$ cat src/rtl/id_scoreboard.sv
// id_scoreboard: per-register outstanding-write tracker for the decode stage.
// Counts in-flight writes per architectural register and holds issue on RAW
// hazards or when a register's counter is saturated. x0 is never tracked.
module id_scoreboard #(
  parameter int INDEX   = 5,
  parameter int NREG    = 32,
  parameter int CNT_W   = 2,
  parameter int STALL_W = 16
) (
  input  logic               clk_in,
  input  logic               rst_in,
  input  logic               issue_valid_in,
  input  logic               use_rs1_in,
  input  logic               use_rs2_in,
  input  logic [INDEX-1:0]   rs1_in,
  input  logic [INDEX-1:0]   rs2_in,
  input  logic               issue_we_in,
  input  logic [INDEX-1:0]   rd_in,
  output logic               issue_ready_out,
  input  logic               wb_valid_in,
  input  logic [INDEX-1:0]   wb_rd_in,
  input  logic               flush_in,
  output logic [NREG-1:0]    busy_out,
  output logic [STALL_W-1:0] stall_cycles_out,
  output logic               err_out
);

  localparam logic [CNT_W-1:0] CNT_MAX = '1;

  logic [NREG-1:0][CNT_W-1:0] cnt, cnt_nxt;
  logic [NREG-1:0]            inc_vec, dec_vec;
  logic rs1_hit, rs2_hit, rd_full;
  logic inc, dec, err_hit;

  // Hazard detection straight off registered counters; no write-back bypass.
  always_comb begin
    rs1_hit = use_rs1_in  && (rs1_in != '0) && (cnt[rs1_in] != '0);
    rs2_hit = use_rs2_in  && (rs2_in != '0) && (cnt[rs2_in] != '0);
    rd_full = issue_we_in && (rd_in  != '0) && (cnt[rd_in]  == CNT_MAX);
    issue_ready_out = !(flush_in || rs1_hit || rs2_hit || rd_full);
  end

  // Decode the issue increment and write-back decrement into one-hot vectors.
  always_comb begin
    inc     = issue_valid_in && issue_ready_out && issue_we_in && (rd_in != '0);
    dec     = wb_valid_in && (wb_rd_in != '0);
    inc_vec = inc ? (NREG'(1) << rd_in)    : '0;
    dec_vec = dec ? (NREG'(1) << wb_rd_in) : '0;
    // A write-back to an idle register is an error, unless a flush is
    // discarding the whole state this cycle anyway.
    err_hit = dec && !flush_in && (cnt[wb_rd_in] == '0);
  end

  // Next counter values; flush wins, same-register inc+dec nets to zero
  // except from an idle register where the dec is dropped and only inc lands.
  always_comb begin
    cnt_nxt = cnt;
    cnt_nxt[0] = '0;
    for (int i = 1; i < NREG; i++) begin
      if (flush_in)
        cnt_nxt[i] = '0;
      else if (inc_vec[i] && !dec_vec[i])
        cnt_nxt[i] = cnt[i] + CNT_W'(1);
      else if (!inc_vec[i] && dec_vec[i] && (cnt[i] != '0))
        cnt_nxt[i] = cnt[i] - CNT_W'(1);
      else if (inc_vec[i] && dec_vec[i] && (cnt[i] == '0))
        cnt_nxt[i] = CNT_W'(1);
    end
  end

  // Counter state register.
  always_ff @(posedge clk_in or posedge rst_in) begin
    if (rst_in) cnt <= '0;
    else        cnt <= cnt_nxt;
  end

  // Sticky write-back error flag.
  always_ff @(posedge clk_in or posedge rst_in) begin
    if (rst_in)       err_out <= 1'b0;
    else if (err_hit) err_out <= 1'b1;
  end

  // Saturating count of cycles where a valid instruction was held back.
  always_ff @(posedge clk_in or posedge rst_in) begin
    if (rst_in)
      stall_cycles_out <= '0;
    else if (issue_valid_in && !issue_ready_out && (stall_cycles_out != '1))
      stall_cycles_out <= stall_cycles_out + STALL_W'(1);
  end

  // Busy flags reflect registered counters directly.
  always_comb begin
    for (int i = 0; i < NREG; i++) busy_out[i] = (cnt[i] != '0);
  end

endmodule

$ cat config.mk
export PLATFORM = ihp-sg13g2
export DESIGN_NAME = id_scoreboard
export DESIGN_NICKNAME = d
export VERILOG_FILES = /design/src/rtl/id_scoreboard.sv
export SDC_FILE = /design/constraint.sdc
export NUM_CORES = 1
export LEC_CHECK = 0
export BUFFER_PORTS_ARGS = -buffer_cell sg13g2_buf_2
export CORE_MARGIN = 17
export CORE_UTILIZATION = 25
export DETAILED_ROUTE_END_ITERATION = 10
export GPL_TIMING_DRIVEN = 0
export PLACE_DENSITY = 0.47
export RECOVER_POWER = 50
export SLEW_MARGIN = 10
export SYNTH_ARGS = -nofsm -noshare
export SYNTH_HDL_FRONTEND = slang
export SYNTH_SLANG_ARGS = --single-unit
$ cat constraint.sdc
create_clock -name clk_in -period 2.4 [get_ports clk_in]
set_input_delay 0.48 -clock clk_in [delete_from_list [all_inputs] [get_ports clk_in]]
set_output_delay 0.48 -clock clk_in [all_outputs]
set_load 0.005 [all_outputs]
==> impl_metrics.tcl, run 1 <==
set metrics [dict create \
    outcome "finished with violations" \
    failed_checks "fanout limit" \
    gp_congestion 0.482 \
    cp_data_required_time_ns 2.59 \
    max-vdd-ir-drop_mv 7.27 \
    ys_seq_elements 79 \
    dr.pass1.iters 4 \
    cp-end-kind "flip-flop" \
    drt.antenna.violating_nets 0 \
    clock_tree.buffer_depth 2 \
    grt_pass1_wl_mm 61.9 \
    power_frac_comb 0.141 \
    ys_seq_area_frac 0.303 \
    layout_commonest_cell "buf_1" \
    arrival_ns 2.53 \
    tapCellCount 0 \
    synth_comb_area_leader "simple AND/OR/NAND/NOR gates" \
    grt_start_max_net_pins 17 \
    leakage_nw 2260 \
    fin_util 0.303 \
    swShare 0.211 \
    fmax_ghz 0.427 \
    synth_xor_area_frac 0.0159 \
    synth_cells 879 \
    place_inst 1003 \
    internal_power_w 0.00314 \
    htreeDepth 4 \
    switchingPower_w 0.000840 \
    synth-simple-area-share 0.368 \
    grt_pass1_vias 7513 \
    rsz0062_at_grt "false" \
    setup_violations 0 \
    antenna_cells 0 \
    yosysTopAreaCell "dfrbpq_1" \
    io_pins 78 \
    power.share.sequential 0.486 \
    tightest_slew_ns 0.417 \
    hold_viol 0 \
    drtIter0Drc 580 \
    worstSkewPairLatency_ns 0.32 \
    muxShareOfSynthArea 0.0711 \
    cts_buffers 17 \
    portBuffers 57 \
    cts_root_buf "buf_8" \
    mostFrequentLayoutCells "buf_1, nor3_1, dfrbpq_1, buf_2, o21ai_1" \
    drv_fanout 1 \
    cts_hold_buf 0 \
    synth_compound_area_frac 0.116 \
    wire_per_inst_um 40.5 \
    dieArea_um2 67600 \
    antenna_found_initial 0 \
    drc 0 \
    path_max_fanout 5 \
    cts_tree "built" \
    finalCriticalPeriod_ns 2.34 \
    synth_top_flop_cell "dfrbpq_1" \
    finClkSkew_ns 0.0233 \
    cp-start-kind "input port" \
    synth.area.top_cells "dfrbpq_1, nor3_1, mux4_1" \
    wirelength_mm 43.4 \
    syn_area_per_cell_um2 14.5 \
    vias 7706 \
    power.density_nw_per_um2 261 \
    hold_path.class "flip-flop to flip-flop" \
    post-dp-hpwl_mm 34.0 \
    grt_usage 0.0838 \
    maxSlewViolCount 0 \
    clk_pin_slew_ns 0.03 \
    synth_cell_type_count 36 \
    overflow 0 \
    coreArea_um2 50300 \
    stdcell_count 1074 \
    fin_crit_sh 0.976 \
    synth_area_um2 12800 \
    syn_nets 907 \
    synth_top_area_share 0.303 \
    die_h_um 260 \
    die_x_um 260 \
    relSlewSlack 0.834 \
    vias_per_cell 7.18 \
    ys_warn_count 1 \
    cts.sinks 79 \
    area_growth_pct 19.4 \
    cap_violations 0 \
    final_nets 1103 \
    initial_utilization 0.254 \
    core.rowCount 59 \
    path_class "input port to flip-flop" \
    clockPowerShare 0.372 \
    drive_gt1_frac 0.192 \
]
[through the flow]
step	power (W)	TNS, ns	worst slack, ns	hold WS [ns]	instance area [um^2]
global placement	0.00247	-42.99	-0.588	0.282	13300
detailed placement	0.00250	-56.09	-1.04	0.286	13800
finish	0.00398	0	0.0588	0.284	15200
global route	0.00411	0	0.00942	0.305	15200
floorplan	0.00227	0	0.293	0.272	12800
CTS	0.00401	0	0.0236	0.294	15200
[flip-flops by register name, indices dropped and copies added, names as in the netlist]
name / cells
stall_cycles_out: 16
cnt: 62
err_out: 1
[logic make-up (layout without fill, tap and decap cells)]
group | count (synthesis) | count (layout)
compound gates | 148 | 148
xor+xnor | 14 | 14
buf+inv | 155 | 350
flops | 79 | 79
mux | 28 | 28
other cells | 1 | 1
simple gates | 454 | 454
[area by class of cell]
class / instances / area, um^2
buffer: 94 / 1250
inverter: 53 / 292
timing repair buffer: 185 / 1690
tie: 1 / 7.26
clock buffer: 17 / 749
sequential: 79 / 3880
fill: 3460 / 35100
multi-input combinational: 644 / 7360
clock inverter: 1 / 5.44
[power groups by stage]
| stage | Combinational (W) | Sequential, W | Clock (W) |
|---|---|---|---|
| after floorplan | 0.000323 | 0.00195 | 0 |
| after global placement | 0.000509 | 0.00196 | 0 |
| after detailed placement | 0.000548 | 0.00195 | 0 |
| after CTS | 0.000571 | 0.00194 | 0.00150 |
| after global routing | 0.000604 | 0.00195 | 0.00156 |
| final | 0.000563 | 0.00194 | 0.00148 |
[synthesized netlist by cell type, drive strengths merged (32+ instances only)]
| library cell | instances |
|---|---|
| nor4 | 40 |
| nor2 | 83 |
| nand3 | 32 |
| a21oi | 39 |
| nand2 | 51 |
| or3 | 34 |
| dfrbpq | 79 |
| o21ai | 58 |
| inv | 53 |
| nor3 | 117 |
| buf | 102 |
| a22oi | 37 |
[what timing repair did]
| action | 4_1_cts | 5_1_grt |
|---|---|---|
| gates resized for setup | 43 | 25 |
| endpoints found under the setup margin | 64 | 60 |
| setup buffers | 52 | 11 |
| pin swaps | 30 | 15 |
[routing by layer]
metal   vias to the layer above  global-route usage  share of wire  routed length [um]
Metal1                     3636                   -              -                   -
Metal2                     3755               0.204           0.50               21500
Metal3                      310               0.134           0.45               19400
Metal4                        5             0.00561          0.056                2450
Metal5                        -                   0         0.0017                  76
[critical path, stage by stage]
cell	delay, ns
buf_4	0.08
buf_8	0.08
buf_2	0.10
nand3_1	0.06
o21ai_1	0.12
a22oi_1	0.12
nand3_1	0.12
nor4_2	0.16
buf_1	0.10
buf_1	0.08
buf_1	0.07
buf_1	0.06
buf_1	0.06
buf_1	0.06
buf_1	0.07
buf_1	0.12
nand4_1	0.30
or3_1	0.21
a21oi_1	0.07
[final timing paths]
| kind | startpoint | to | slack, ns | cells after the start |
|---|---|---|---|---|
| setup / recovery | rd_in[0] | cnt[26]$_DFFE_PP0P_ | 0.06 | 19 |
| hold / removal | stall_cycles_out[6]$_DFFE_PP0P_ | stall_cycles_out[6]$_DFFE_PP0P_ | 0.28 | 1 |
| setup reg to reg | cnt[53]$_DFFE_PP0P_ | cnt[26]$_DFFE_PP0P_ | 0.14 | 16 |
| hold reg to reg | stall_cycles_out[6]$_DFFE_PP0P_ | stall_cycles_out[6]$_DFFE_PP0P_ | 0.28 | 1 |
| max in group asynchronous | rst_in | stall_cycles_out[6]$_DFFE_PP0P_ | 0.89 | 6 |
| min in group asynchronous | rst_in | cnt[39]$_DFFE_PP0P_ | 0.82 | 4 |
(Power assumes the default switching activity.)
==> run 2: changes to the inputs <==
--- a/config.mk
+++ b/config.mk
@@ -6,13 +6,12 @@
 export NUM_CORES = 1
 export LEC_CHECK = 0
 export BUFFER_PORTS_ARGS = -buffer_cell sg13g2_buf_2
-export CORE_MARGIN = 17
+export CAP_MARGIN = 10
 export CORE_UTILIZATION = 25
 export DETAILED_ROUTE_END_ITERATION = 10
 export GPL_TIMING_DRIVEN = 0
 export PLACE_DENSITY = 0.47
 export RECOVER_POWER = 50
-export SLEW_MARGIN = 10
 export SYNTH_ARGS = -nofsm -noshare
 export SYNTH_HDL_FRONTEND = slang
 export SYNTH_SLANG_ARGS = --single-unit
==> impl_metrics.tcl, run 2 (synthesized netlist as in run 1, its figures left out) <==
set metrics [dict create \
    outcome "finished with violations" \
    failed_checks "fanout limit" \
    cp_data_required_time_ns 1.92 \
    tapCellCount 0 \
    core.rowCount 59 \
    cts_buffers 17 \
    antenna_found_initial 0 \
    wire_per_inst_um 40.1 \
    drt.antenna.violating_nets 0 \
    timing.hold.ws_ns 0.288 \
    htreeDepth 4 \
    cts_hold_buf 0 \
    portBuffers 57 \
    gp_congestion 0.484 \
    cap_violations 0 \
    vias 7767 \
    area_growth_pct 21.9 \
    cp-end-kind "output pin" \
    drive_gt1_frac 0.191 \
    mostFrequentLayoutCells "buf_1, nor3_1, dfrbpq_1, buf_2, o21ai_1" \
    maxSlewViolCount 0 \
    post-dp-hpwl_mm 33.9 \
    max_flop_register "cnt" \
    layout_commonest_cell "buf_1" \
    vias_per_cell 7.10 \
    clock_tree.buffer_depth 2 \
    hold_viol 0 \
    overflow 0 \
    cp_slowest_stage_delay_ns 0.27 \
    path_max_fanout 8 \
    cp-start-kind "input port" \
    tightest_slew_ns 0.432 \
    grt_usage 0.0837 \
    setup_violations 0 \
    relSlewSlack 0.828 \
    gr-usage-metal4 0.00158 \
    fmax_ghz 0.435 \
    slowest_stage "and4_2" \
    worstSkewPairLatency_ns 0.30 \
    coreArea_um2 50300 \
    clk_pin_slew_ns 0.03 \
    gr-max-usage-layer "Metal2" \
    drv_fanout 1 \
    largest_reg_flops 62 \
    initial_utilization 0.254 \
    metal2_usage 0.206 \
    grt_pass1_wl_mm 62.2 \
    power.density_nw_per_um2 257 \
    die_x_um 261 \
    path_class "input port to output pin" \
    grt_pass1_vias 7496 \
    dieArea_um2 68100 \
    wirelength_mm 43.9 \
    max-vdd-ir-drop_mv 6.15 \
    antenna_cells 0 \
    grtUsagemetal3 0.135 \
    cts.sinks 79 \
    finalCriticalPeriod_ns 2.30 \
    drtIter0Drc 599 \
    hold_path.class "flip-flop to flip-flop" \
    finClkSkew_ns 0.00612 \
    cts_tree "built" \
    fin_util 0.309 \
    leakage_nw 2250 \
    fin_area_um2 15600 \
    cts_root_buf "buf_8" \
    grt_start_max_net_pins 17 \
    io_pins 78 \
    die_h_um 261 \
    cp_cell_sequence "buf_4 -> buf_8 -> buf_8 -> nor3_1 -> a21oi_1 -> o21ai_1 -> nand4_1 -> buf_2 -> nor2_2 -> and4_2 -> buf_16 -> buf_16 -> buf_8" \
    drc 0 \
    final_nets 1123 \
    arrival_ns 1.82 \
    largestRegisters "cnt x62, stall_cycles_out x16, err_out x1" \
    fin_crit_sh 0.958 \
    postPlaceCellArea_um2 13800 \
    dr.pass1.iters 5 \
    path_common_cell "buf_8" \
]
==> run 2: cell types whose count changed in the layout (fill, tap and decap cells not counted), moves of 2 or more <==
| cell | delta |
|---|---|
| buf_4 | -2 |
| nor2_2 | +2 |
| buf_16 | +5 |
| buf_2 | -2 |
| nor2_1 | -2 |
| buf_1 | +20 |
==> run 2: path summary, 6_finish.rpt <==
check,depth (start not counted),to,startpoint,slack (ns)
worst max-delay path,13,issue_ready_out,rs1_in[1],0.10
worst min-delay path,1,stall_cycles_out[6]$_DFFE_PP0P_,stall_cycles_out[6]$_DFFE_PP0P_,0.29
worst max register to register,14,cnt[13]$_DFFE_PP0P_,cnt[4]$_DFFE_PP0P_,0.15
worst min register to register,1,stall_cycles_out[6]$_DFFE_PP0P_,stall_cycles_out[6]$_DFFE_PP0P_,0.29
max in group asynchronous,6,stall_cycles_out[5]$_DFFE_PP0P_,rst_in,0.98
min in group asynchronous,3,cnt[47]$_DFFE_PP0P_,rst_in,0.64
==> run 2: area by class of cell <==
| type | instances | area, um^2 |
|---|---|---|
| Tie cell | 1 | 7.26 |
| Timing Repair Buffer | 204 | 1940 |
| Clock buffer | 17 | 749 |
| Inverter | 53 | 292 |
| Fill cell | 3412 | 34800 |
| Clock inverter | 1 | 5.44 |
| Buffer | 95 | 1300 |
| Sequential cell | 79 | 3880 |
| Multi-Input combinational cell | 644 | 7380 |
==> run 2: report_power, final <==
group | total [W] | internal, W | switching [W]
registers | 0.00194 | 0.00188 | 0.0000564
logic | 0.000580 | 0.000271 | 0.000309
clock network | 0.00149 | 0.000999 | 0.000485
==> run 2: metal layers <==
layer	part of all wire	vias to the layer above	wire length, um
Metal3	0.45	281	19700
Metal4	0.056	0	2470
Metal5	0	-	0
Metal1	-	3680	-
Metal2	0.50	3806	21700
==> run 2: what timing repair did <==
action	CTS	global route
setup buffers	50	33
pin swaps	30	27
setup endpoints to repair	64	60
resized for setup	53	27
==> run 2: stage by stage <==
step           total power, W  setup TNS (ns)  cells  setup WS [ns]
4_1_cts               0.00402         -0.0571   1069        -0.0571
6_report              0.00400               0   1094          0.101
3_3_place_gp          0.00247          -45.27    936         -0.614
3_5_place_dp          0.00250          -53.14   1004          -1.16
2_1_floorplan         0.00227               0    879          0.293
5_1_grt               0.00412        -0.00773   1094       -0.00773
==> run 2: critical path, delay by kind of cell <==
kind            cells  cell delay (ns)
simple gates        4             0.53
buf+inv             7             0.59
compound gates      2             0.19
==> run 3: changes to the inputs <==
--- a/config.mk
+++ b/config.mk
@@ -6,12 +6,13 @@
 export NUM_CORES = 1
 export LEC_CHECK = 0
 export BUFFER_PORTS_ARGS = -buffer_cell sg13g2_buf_2
-export CAP_MARGIN = 10
+export CAP_MARGIN = 5
 export CORE_UTILIZATION = 25
 export DETAILED_ROUTE_END_ITERATION = 10
 export GPL_TIMING_DRIVEN = 0
 export PLACE_DENSITY = 0.47
 export RECOVER_POWER = 50
+export SKIP_CTS_REPAIR_TIMING = 1
 export SYNTH_ARGS = -nofsm -noshare
 export SYNTH_HDL_FRONTEND = slang
 export SYNTH_SLANG_ARGS = --single-unit
==> constraint.sdc (replaced) <==
create_clock -name clk_in -period 2.65 [get_ports clk_in]
set_input_delay 0.53 -clock clk_in [delete_from_list [all_inputs] [get_ports clk_in]]
set_output_delay 0.53 -clock clk_in [all_outputs]
set_load 0.005 [all_outputs]
==> impl_metrics.tcl, run 3 (synthesized netlist as in run 1, its figures left out) <==
set metrics [dict create \
    cp_data_required_time_ns 2.12 \
    dieArea_um2 68100 \
    drive_gt1_frac 0.180 \
    postPlaceCellArea_um2 13800 \
    endpoint "issue_ready_out" \
    antenna_cells 0 \
    fin_ws_ns 0.0318 \
    fmax_ghz 0.382 \
    post-dp-hpwl_mm 33.9 \
    cts_root_buf "buf_8" \
    rsz0062_at_grt "true" \
    cap_violations 0 \
    tightest_slew_ns 0.407 \
    drv_fanout 1 \
    crit_start "rd_in[0]" \
    fin_area_um2 15000 \
    overflow 0 \
    clk_pin_slew_ns 0.03 \
    setup_violations 0 \
    highest_layer "Metal4" \
    r2r_end "cnt[35]$_DFFE_PP0P_" \
    portBuffers 57 \
    path_max_fanout 8 \
    largest_reg_flops 62 \
    leakage_nw 2280 \
    tapCellCount 0 \
    wirelength_metal2_mm 21.1 \
    wl_metal4_mm 2.21 \
    cp-start-kind "input port" \
    largestRegisters "cnt x62, stall_cycles_out x16, err_out x1" \
    place_ws_ns -1.01 \
    drtIter0Drc 528 \
    outcome "finished with violations" \
    cts.sinks 79 \
    initial_utilization 0.254 \
    cp-end-kind "output pin" \
    vias_per_cell 7.20 \
    arrival_ns 2.09 \
    clock_tree.buffer_depth 2 \
    r2r_setup_slack_ns 0.16 \
    gp_congestion 0.484 \
    grt_usage 0.0821 \
    wl_metal3_mm 19.4 \
    stdcell_count 1040 \
    finClkSkew_ns 0.00530 \
    core.rowCount 59 \
    htreeDepth 4 \
    wire_per_inst_um 41.1 \
    fin_crit_sh 0.988 \
    max-vdd-ir-drop_mv 10.2 \
    max_flop_register "cnt" \
    layout_commonest_cell "buf_1" \
    drc 0 \
    antenna_found_initial 0 \
    worstSkewPairLatency_ns 0.30 \
    io_pins 78 \
    place_inst 1004 \
    dr.pass1.iters 5 \
    hold_path.class "flip-flop to flip-flop" \
    grt_pass1_wl_mm 60.9 \
    critical_path.reg2reg.startpoint "cnt[32]$_DFFE_PP0P_" \
    failed_checks "fanout limit" \
    mostFrequentLayoutCells "buf_1, nor3_1, dfrbpq_1, buf_2" \
    wirelength_mm 42.8 \
    finalCriticalPeriod_ns 2.62 \
    power.density_nw_per_um2 241 \
    finalSetupTns_ns 0 \
    grt_pass1_vias 7294 \
    path_class "input port to output pin" \
    relSlewSlack 0.838 \
    cts_buffers 17 \
    grt_start_max_net_pins 17 \
    rr_worst_depth 15 \
    area_growth_pct 17.3 \
    p_total_w 0.00361 \
    final_nets 1069 \
    drt.antenna.violating_nets 0 \
    hold_viol 0 \
    vias 7486 \
    die_h_um 261 \
    maxSlewViolCount 0 \
    coreArea_um2 50300 \
    die_x_um 261 \
    cts_tree "built" \
]
-- run 3: metrics by stage --
step	util	hold WS, ns
floorplan	-	0.272
global placement	0.264	0.283
detailed placement	0.274	0.284
CTS	0.289	0.292
global route	0.297	0.315
finish	0.297	0.288
-- run 3: layer usage --
layer	vias up	GRT usage
Metal5	-	0
Metal4	0	0.00120
Metal3	291	0.135
Metal2	3621	0.199
Metal1	3574	-
-- run 3: worst min-delay path by stage --
stage / start / to / slack (ns) / cells past startpoint
after floorplan: stall_cycles_out[12]$_DFFE_PP0P_ / stall_cycles_out[12]$_DFFE_PP0P_ / 0.27 / 1
after global placement: stall_cycles_out[6]$_DFFE_PP0P_ / stall_cycles_out[6]$_DFFE_PP0P_ / 0.28 / 1
after detailed placement: stall_cycles_out[6]$_DFFE_PP0P_ / stall_cycles_out[6]$_DFFE_PP0P_ / 0.28 / 1
after CTS: stall_cycles_out[6]$_DFFE_PP0P_ / stall_cycles_out[6]$_DFFE_PP0P_ / 0.29 / 1
after global routing: stall_cycles_out[6]$_DFFE_PP0P_ / stall_cycles_out[6]$_DFFE_PP0P_ / 0.32 / 1
final: stall_cycles_out[6]$_DFFE_PP0P_ / stall_cycles_out[6]$_DFFE_PP0P_ / 0.29 / 1
-- run 3: power by group --
group | switching (W) | internal (W)
combinational | 0.000275 | 0.000239
sequential | 0.0000509 | 0.00170
clock | 0.000439 | 0.000904
total | 0.000765 | 0.00284
-- run 3: final cells by class --
cell class                 instances  area [um^2]
timing repair buffer             144         1360
clock buffer                      17          749
clock inverter                     1         5.44
tie                                1         7.26
buffer                           101         1350
sequential                        79         3870
multi-input combinational        644         7330
fill                            3418        35400
inverter                          53          290
-- run 3: critical path, cell delays in order --
cell     delay, ns
buf_8         0.07
buf_8         0.07
buf_1         0.11
nand3_1       0.07
o21ai_1       0.11
a22oi_1       0.10
nand3_1       0.11
nor4_2        0.22
and4_2        0.26
buf_8         0.09
buf_16        0.07
buf_16        0.07
buf_16        0.06
buf_16        0.07
buf_8         0.06
